## config.mk

```make
export PLATFORM = ihp-sg13g2
export DESIGN_NAME = fifo_uart_tx
export DESIGN_NICKNAME = d
export VERILOG_FILES = /design/src/rtl/fifo_uart_tx.sv
export SDC_FILE = /design/constraint.sdc
export NUM_CORES = 1
export LEC_CHECK = 0
export BUFFER_PORTS_ARGS = -buffer_cell sg13g2_buf_2
export CORE_ASPECT_RATIO = 0.8
export CORE_MARGIN = 35
export CORE_UTILIZATION = 40
export CTS_BUF_LIST = sg13g2_buf_8
export DETAILED_ROUTE_END_ITERATION = 6
export MAX_ROUTING_LAYER = Metal4
export PLACE_DENSITY_LB_ADDON = 0.08
export SLEW_MARGIN = 30
export SYNTH_ARGS = -nofsm -noshare
export SYNTH_HDL_FRONTEND = slang
export SYNTH_SLANG_ARGS = --single-unit
```

## constraint.sdc

```tcl
create_clock -name clk -period 1.2 [get_ports clk]
set_clock_uncertainty 0.05 [all_clocks]
set_input_delay 0.18 -clock clk [delete_from_list [all_inputs] [get_ports clk]]
set_output_delay 0.18 -clock clk [all_outputs]
set_load 0.05 [all_outputs]
```

## src/rtl/fifo_uart_tx.sv

```systemverilog
// fifo_uart_tx: pops 16-bit words from a FWFT FIFO and sends each as two 8N1 bytes, low byte first.
module fifo_uart_tx #(
    parameter int CLKS_PER_BIT = 4
) (
    input  logic        clk,
    input  logic        rst_n,
    input  logic        en,
    input  logic [15:0] fifo_rdata,
    input  logic        fifo_empty,
    output logic        fifo_ren,
    output logic        tx,
    output logic        busy,
    output logic [15:0] words_sent
);
    localparam int TW = CLKS_PER_BIT > 1 ? $clog2(CLKS_PER_BIT) : 1;
    localparam logic [TW-1:0] LAST = TW'(CLKS_PER_BIT - 1);

    typedef enum logic [1:0] {IDLE, START, DATA, STOP} state_t;

    state_t        state_q, state_d;
    logic [TW-1:0] timer_q, timer_d;
    logic [2:0]    bit_q, bit_d;
    logic          byte_sel_q, byte_sel_d;
    logic [15:0]   shift_q, shift_d;
    logic [15:0]   words_q, words_d;
    logic          tx_q, tx_d;
    logic          busy_q, busy_d;
    logic          bit_end;

    assign fifo_ren   = rst_n && state_q == IDLE && en && !fifo_empty;
    assign bit_end    = timer_q == LAST;
    assign tx         = tx_q;
    assign busy       = busy_q;
    assign words_sent = words_q;

    // tx_d is the line level for the next cycle, so tx stays a clean flop output.
    // The shift register moves right once per data bit, leaving byte 1 in [7:0] after byte 0.
    always_comb begin
        state_d    = state_q;
        timer_d    = (state_q == IDLE || bit_end) ? '0 : timer_q + TW'(1);
        bit_d      = bit_q;
        byte_sel_d = byte_sel_q;
        shift_d    = shift_q;
        words_d    = words_q;
        tx_d       = tx_q;
        busy_d     = busy_q;
        unique case (state_q)
            IDLE: if (fifo_ren) begin
                shift_d    = fifo_rdata;
                byte_sel_d = 1'b0;
                state_d    = START;
                tx_d       = 1'b0;
                busy_d     = 1'b1;
            end
            START: if (bit_end) begin
                state_d = DATA;
                bit_d   = 3'd0;
                tx_d    = shift_q[0];
            end
            DATA: if (bit_end) begin
                shift_d = shift_q >> 1;
                bit_d   = bit_q + 3'd1;
                state_d = bit_q == 3'd7 ? STOP : DATA;
                tx_d    = bit_q == 3'd7 ? 1'b1 : shift_q[1];
            end
            STOP: if (bit_end) begin
                if (!byte_sel_q) begin
                    byte_sel_d = 1'b1;
                    state_d    = START;
                    tx_d       = 1'b0;
                end else begin
                    state_d = IDLE;
                    busy_d  = 1'b0;
                    words_d = words_q + 16'd1;
                end
            end
        endcase
    end

    always_ff @(posedge clk or negedge rst_n) begin
        if (!rst_n) begin
            state_q    <= IDLE;
            timer_q    <= '0;
            bit_q      <= 3'd0;
            byte_sel_q <= 1'b0;
            shift_q    <= 16'd0;
            words_q    <= 16'd0;
            tx_q       <= 1'b1;
            busy_q     <= 1'b0;
        end else begin
            state_q    <= state_d;
            timer_q    <= timer_d;
            bit_q      <= bit_d;
            byte_sel_q <= byte_sel_d;
            shift_q    <= shift_d;
            words_q    <= words_d;
            tx_q       <= tx_d;
            busy_q     <= busy_d;
        end
    end
endmodule

```

# Word level (Yosys, flattened, before mapping)
# Index checks and enable logic that the tools add are counted.
# word_totals
mem_bits_ro	0
out_inout_bits	19
latchBits	0
in_bits	20
mem_bits_rw	0
ff_bits	42
n_memories	0
# op_classes
n_mul	0
add_sub_neg	3
div_mod_pow	0
n_eq_ne	11
magnitude_cmp	0
n_mux	27
shift	0
bitwise_logic	0
n_reduce_logical	16
# op_table
op	count
16-bit two-way mux	2
16-bit case mux with 2 select lines	1
16-bit by 1-bit adder with 16-bit output (second input constant)	1
1-bit two-way mux	12
2-bit != test (second input constant)	6
3-bit AND reduction	4
2-bit two-way mux	5
2-bit case mux with 4 select lines	1
4-bit AND reduction	2
2-bit == test (second input constant)	3
3-bit two-way mux	2
3-bit case mux with 2 select lines	1
2-bit nonzero test	3
5-bit AND reduction	1
1-bit case mux with 2 select lines	2
1-bit case mux with 4 select lines	1
3-bit by 1-bit adder with 3-bit output (second input constant)	1
3-bit == test (second input constant)	1
1-bit logical AND	3
2-bit by 1-bit adder with 2-bit output (second input constant)	1
2-bit by 1-bit == test with 1-bit output (second input constant)	1
2-bit logical NOT	1
1-bit logical NOT	1
1-bit logical OR	1

# Depth between registers and ports, before layout
# Gate-level depths: netlist (run 1).
# logic_depth
ltp_word	6
mapped_depth	7

# Worst setup path before layout (run 1)
# No wires, ideal clock.
# synth_timing
path_type	reg-to-reg
startpoint	reg words_q[0], in the netlist words_sent[0]
endpoint	reg words_q[11], in the netlist words_sent[11]
required_ns	1.020
arrival_time_ns	1.084
setup_ns	0.130
n_path_buf	0
synth_period_minus_slack_ns	1.264
path_stages_with_launch	5
path_slack_ns	-0.064
path_cell_list	dfrbpq_1 > nand4_1 > nor3_2 > nand4_1 > xnor2_1
# synth_via
elab_chain_cells	1
# synth_lines
item	line_no	source
from (decl)	25	logic [15:0] words_q, words_d;
from (signal assigned)	96	words_q <= words_d;
16-bit by 1-bit adder with 16-bit output	74	words_d = words_q + 16'd1;
# No other way between the ends.
# A chain may end at the register's enable or synchronous reset.

# Worst setup path in the final report (run 1)
# layout_timing
startpoint	reg state_q[1]
endpoint	out fifo_ren
# layout_via
elab_chain_cells	4
# layout_lines
item	line_no	source
from (decl)	20	state_t state_q, state_d;
from (signal assigned)	91	state_q <= state_d;
2-bit logical NOT	30	assign fifo_ren = rst_n && state_q == IDLE && en && !fifo_empty;
1-bit logical AND (3 in series)	30	
to (decl)	10	output logic fifo_ren,
# No other way between the ends.

==> results.toml, run 1 <==
[synthesis]
synth_seq_area_share = 0.573
synth-seq-cells = 42
yosys.area_share.simple = 0.261
synth_warnings = 1
mappedNetlistArea_mm2 = 0.00359
netlist_instances = 204
synth_xor_area_frac = 0.0728
synthMuxAreaShare = 0.00505
syn_area_per_cell_um2 = 17.6
yosys.cell_types.count = 24
synth-compound-area-share = 0.0520
synth_comb_area_leader = "simple AND/OR/NAND/NOR gates"
syn_nets = 224

[timing]
setup_viol = 0
fmax_mhz = 903
worst_pin_slew_ns = 0.242
slew_headroom = 0.904
layout_min_cycle_time_ns = 1.11
drv_slew = 0
finalSetupTns_ns = 0
rsz0062_at_grt = "false"
hold_viol_final = 0
min_period_over_period = 0.923
drv_fanout = 0

[floorplan]
initial_core_util = 0.428
die_y_um = 155
dieArea_mm2 = 0.0272
core_mm2 = 0.00838
rows = 21
ios = 39
chipWidth_um = 176
taps = 0

[finish]
final_nets = 295
drive_above_1_share = 0.219
regArea_mm2 = 0.00206
most-common-layout-cells = "42 x buf_2, 38 x nor2_1, 38 x dfrbpq_1"
nFillCells = 480
final_common_cell = "buf_2"
final_area_mm2 = 0.00437
multi_input_area_mm2 = 0.00140
num_antenna_cells = 0
syn2layout_area_growth_pct = 21.8

[placed_design]
hpwl_mm = 5.48
io_buffers = 38
gp_congestion = 0.626
placedInstanceArea_mm2 = 0.00406

[setup_path]
worst-setup-path-type = "flip-flop to output port"
cp_data_required_time_ns = 0.97
cpPeakStageDelay_ns = 0.21
crit_slowest_cell = "dfrbpq_1"
r2r_cells = 7
crit_path_end_kind = "output port"
path_cells = "nor2_1 -> nand4_1 -> inv_2 -> buf_4"
critPathMaxFanout = 5
arrival_ns = 0.88
start_kind = "flip-flop"

[worst_hold_path]
min_path_type = "input pin to flip-flop"
min_path_cells = 3

[drt]
route.detailed.wl_per_inst_um = 25.3
viasPerCell = 5.73
ant_nets = 0
route.detailed.drc = 0
drt_wl_total_mm = 7.07
drt_iter0_drc = 63
vias = 1600
drtPass1Iterations = 4

[grt]
grt_pass1_wl_mm = 11.0
grt_max_degree = 9
grt_pass1_vias = 1732
grt.total_usage = 0.0500
grt_antenna_before_repair = 0
gr-total-overflow = 0

[power]
powerDensity_mw_per_mm2 = 796
vdd_ir_drop_max_v = 0.00736
leakage_uw = 0.274

[cts]
cts_buffer_depth = 2
clock_sinks = 42
cts_tree = "done"
ctsHoldBuffers = 0
clk_pin_slew_worst_paths_ns = 0.03
clkLatencyLatePin_ns = 0.17
h-tree-depth = 3
numCtsBuffers = 9
cts_root_buf = "buf_8"

[run_status]
outcome = "complete, no violations"

[flow_run]
maxCapViolCount = 0
state kept, by name, summed over array words and instances, names as in the netlist:
register / cells
state_q: 2
timer_q: 2
tx: 1
shift_q: 16
bit_q: 3
byte_sel_q: 1
busy: 1
words_sent: 16
per-layer routing:
layer   up-vias  wire (um)  global-route usage
Metal1      878          -                   -
Metal2      708       3380              0.0781
Metal3       14       3630              0.0674
Metal4        0         57                   0
Metal5        -          0                   -
report_power, final:
part           internal (uW)  switching [uW]  total (uW)
logic                    159             200         359
registers               2120            64.9        2180
clock network            566             377         943
total                   2840             643        3480
kinds of logic after synthesis:
logic type	count (synthesis)
mux	1
simple gates	107
buf+inv	17
xor+xnor	18
compound gates	19
flops	42
critical path: cells and delay by family, from the launching register on:
kind,cells,cell delay (ns)
AND/OR/NAND/NOR,2,0.27
buffers and inverters,2,0.23
flip-flops,1,0.21
cell type report:
class,count,area share
flip-flops and latches,42,0.472
multi-input cells,145,0.321
repair buffers,69,0.141
clock buffers,9,0.0485
inverters,8,0.0104
clock inverters,6,0.00747
synth_stat cells:
| library cell | instances | share of area |
|---|---|---|
| a21oi_1 | 4 | 0.010 |
| nor2b_1 | 4 | 0.010 |
| and3_1 | 4 | 0.014 |
| buf_2 | 2 | 0.0051 |
| nor2_1 | 38 | 0.077 |
| mux2_1 | 1 | 0.0051 |
| nor3_2 | 1 | 0.0045 |
| dfrbpq_1 | 42 | 0.57 |
| xor2_1 | 6 | 0.024 |
| inv_2 | 1 | 0.0020 |
| nor3_1 | 31 | 0.078 |
| buf_8 | 1 | 0.0066 |
| nand4_1 | 8 | 0.024 |
| nor4_2 | 1 | 0.0061 |
| buf_1 | 6 | 0.012 |
| a22oi_1 | 4 | 0.012 |
| inv_1 | 7 | 0.011 |
| nand2_1 | 9 | 0.018 |
| and2_1 | 4 | 0.010 |
| nor4_1 | 1 | 0.0030 |
| a21o_1 | 2 | 0.0071 |
| nand3_1 | 6 | 0.015 |
| o21ai_1 | 9 | 0.023 |
| xnor2_1 | 12 | 0.049 |
final timing paths:
| kind | endpoint | startpoint | slack [ns] |
|---|---|---|---|
| max in group asynchronous | state_q[0]$_DFFE_PN0P_ | rst_n | 0.45 |
| max | fifo_ren | state_q[1]$_DFFE_PN0P_ | 0.09 |
| min reg2reg | words_sent[3]$_DFFE_PN0P_ | words_sent[3]$_DFFE_PN0P_ | 0.24 |
| min in group asynchronous | words_sent[14]$_DFFE_PN0P_ | rst_n | 0.30 |
| min | shift_q[15]$_DFFE_PN0P_ | fifo_rdata[15] | 0.14 |
| max reg2reg | shift_q[8]$_DFFE_PN0P_ | state_q[1]$_DFFE_PN0P_ | 0.09 |
timing repair:
action | in CTS | in global routing
hold endpoints to repair | 0 | 0
pin swaps | 0 | 6
setup endpoints to repair | 1 | 14
setup buffers | 3 | 3
gates resized for setup | 1 | 1
stage by stage:
| step | total power [uW] | setup WS [ns] | hold slack (ns) | std cells | utilization |
|---|---|---|---|---|---|
| 2_1_floorplan | 2430 | 0.0211 | 0.218 | 204 | - |
| 3_3_place_gp | 2560 | 0.0394 | 0.226 | 258 | 0.484 |
| 3_5_place_dp | 2560 | 0.0408 | 0.229 | 258 | 0.484 |
| 4_1_cts | 3520 | 0.0291 | 0.126 | 276 | 0.517 |
| 5_1_grt | 3610 | 0.00145 | 0.127 | 279 | 0.522 |
| 6_report | 3480 | 0.0924 | 0.137 | 279 | 0.522 |
Note: power is estimated with default switching activity, not from simulation.
==> inputs of run 2 (changes only) <==
Settings changed: RECOVER_POWER set to 100.
==> run 2 against run 1 <==
Effect of this change: flip-flop and latch count unchanged; hold slack about the same; via count up 0.31%; first-iteration DRC count up 1.6%; utilization down 0.39 points; sequential power about the same; clock power about the same; non-clock buffer count unchanged; sequential share of layout area up 0.36 points; largest power group unchanged; clock-buffer cell count unchanged.
==> results.toml, run 2 (synthesis results as in run 1) <==
[cts]
clkLatencyLatePin_ns = 0.17
clock_sinks = 42
cts_buffer_depth = 2
cts_root_buf = "buf_8"
ctsHoldBuffers = 0
cts_tree = "done"
h-tree-depth = 3
clk_pin_slew_worst_paths_ns = 0.03
numCtsBuffers = 9

[finish]
syn2layout_area_growth_pct = 20.9
nFillCells = 491
final_nets = 295
most-common-layout-cells = "42 x buf_1, 38 x nor2_1, 38 x dfrbpq_1"
num_antenna_cells = 0
drive_above_1_share = 0.154
final_common_cell = "buf_1"
final_area_mm2 = 0.00434

[placed_design]
hpwl_mm = 5.48
gp_congestion = 0.626
placedInstanceArea_mm2 = 0.00406
io_buffers = 38

[floorplan]
taps = 0
chipWidth_um = 176
rows = 21
dieArea_mm2 = 0.0272
core_mm2 = 0.00838
initial_core_util = 0.428
ios = 39
die_y_um = 155

[setup_path]
crit_path_end_kind = "output port"
cpPeakStageDelay_ns = 0.21
arrival_ns = 0.88
start_kind = "flip-flop"
critPathMaxFanout = 5
worst-setup-path-type = "flip-flop to output port"
cp_data_required_time_ns = 0.97
crit_slowest_cell = "dfrbpq_1"
path_cells = "nor2_1 -> nand4_1 -> inv_2 -> buf_4"

[timing]
rsz0062_at_grt = "false"
slew_headroom = 0.904
hold_viol_final = 0
fmax_mhz = 904
setup_viol = 0
finalSetupTns_ns = 0
drv_slew = 0
layout_min_cycle_time_ns = 1.11
min_period_over_period = 0.921
worst_pin_slew_ns = 0.242
drv_fanout = 0

[flow_run]
maxCapViolCount = 0

[drt]
ant_nets = 0
route.detailed.wl_per_inst_um = 25.2
route.detailed.drc = 0
drt_iter0_drc = 64
drt_wl_total_mm = 7.04
drtPass1Iterations = 4
viasPerCell = 5.75
vias = 1605

[grt]
grt.total_usage = 0.0500
gr-total-overflow = 0
grt_pass1_wl_mm = 11.0
grt_pass1_vias = 1732
grt_max_degree = 9
grt_antenna_before_repair = 0

[power]
powerDensity_mw_per_mm2 = 801
vdd_ir_drop_max_v = 0.00659
leakage_uw = 0.272

[worst_hold_path]
min_path_type = "input pin to flip-flop"

[run_status]
outcome = "complete, no violations"
-- run 2: what timing repair did --
item	in CTS	in global routing
setup buffers	3	3
endpoints found under the setup margin	1	14
pin swaps	0	6
resized for setup	1	1
-- run 2: worst max-delay path, delay by kind of cell, from the launching register on --
| kind | cells | cell delay (ns) |
|---|---|---|
| and+or+nand+nor | 2 | 0.27 |
| buffers and inverters | 2 | 0.23 |
| DFF | 1 | 0.21 |
-- run 2: metal layers --
layer | GRT usage | up-vias | wire length [um]
Metal1 | - | 879 | -
Metal2 | 0.0781 | 712 | 3360
Metal4 | 0 | 0 | 52
Metal3 | 0.0674 | 14 | 3620
Metal5 | - | - | 0
-- run 2: final timing paths --
| check | startpoint | endpoint | slack (ns) | depth (start not counted) |
|---|---|---|---|---|
| worst max register to register | state_q[1]$_DFFE_PN0P_ | shift_q[13]$_DFFE_PN0P_ | 0.10 | 7 |
| max in group asynchronous | rst_n | state_q[0]$_DFFE_PN0P_ | 0.45 | 3 |
| worst max-delay path | state_q[1]$_DFFE_PN0P_ | fifo_ren | 0.09 | 4 |
| worst min-delay path | fifo_rdata[15] | shift_q[15]$_DFFE_PN0P_ | 0.14 | 3 |
| worst min register to register | words_sent[3]$_DFFE_PN0P_ | words_sent[3]$_DFFE_PN0P_ | 0.24 | 1 |
| min in group asynchronous | rst_n | shift_q[9]$_DFFE_PN0P_ | 0.30 | 2 |
-- run 2: power breakdown --
part           switching [uW]  total (uW)  internal (uW)
clock                     377         943            566
sequential               64.6        2180           2120
combinational             200         355            155
total                     641        3480           2840
-- run 2: stage by stage --
stage,std cells,power (uW),setup WS (ns),utilization,hold slack (ns)
2_1_floorplan,204,2430,0.0211,-,0.218
3_3_place_gp,258,2560,0.0394,0.484,0.226
3_5_place_dp,258,2560,0.0408,0.484,0.229
4_1_cts,276,3520,0.0291,0.517,0.126
5_1_grt,279,3610,0.00145,0.518,0.127
6_report,279,3480,0.0944,0.518,0.138
-- run 2: area by class of cell --
type,instances,area [um2],area share
clock buffers,9,212,0.0489
inverters,8,45.4,0.0104
repair buffers,69,584,0.135
clock inverters,6,32.7,0.00752
multi-input cells,145,1400,0.323
flip-flops and latches,42,2060,0.476
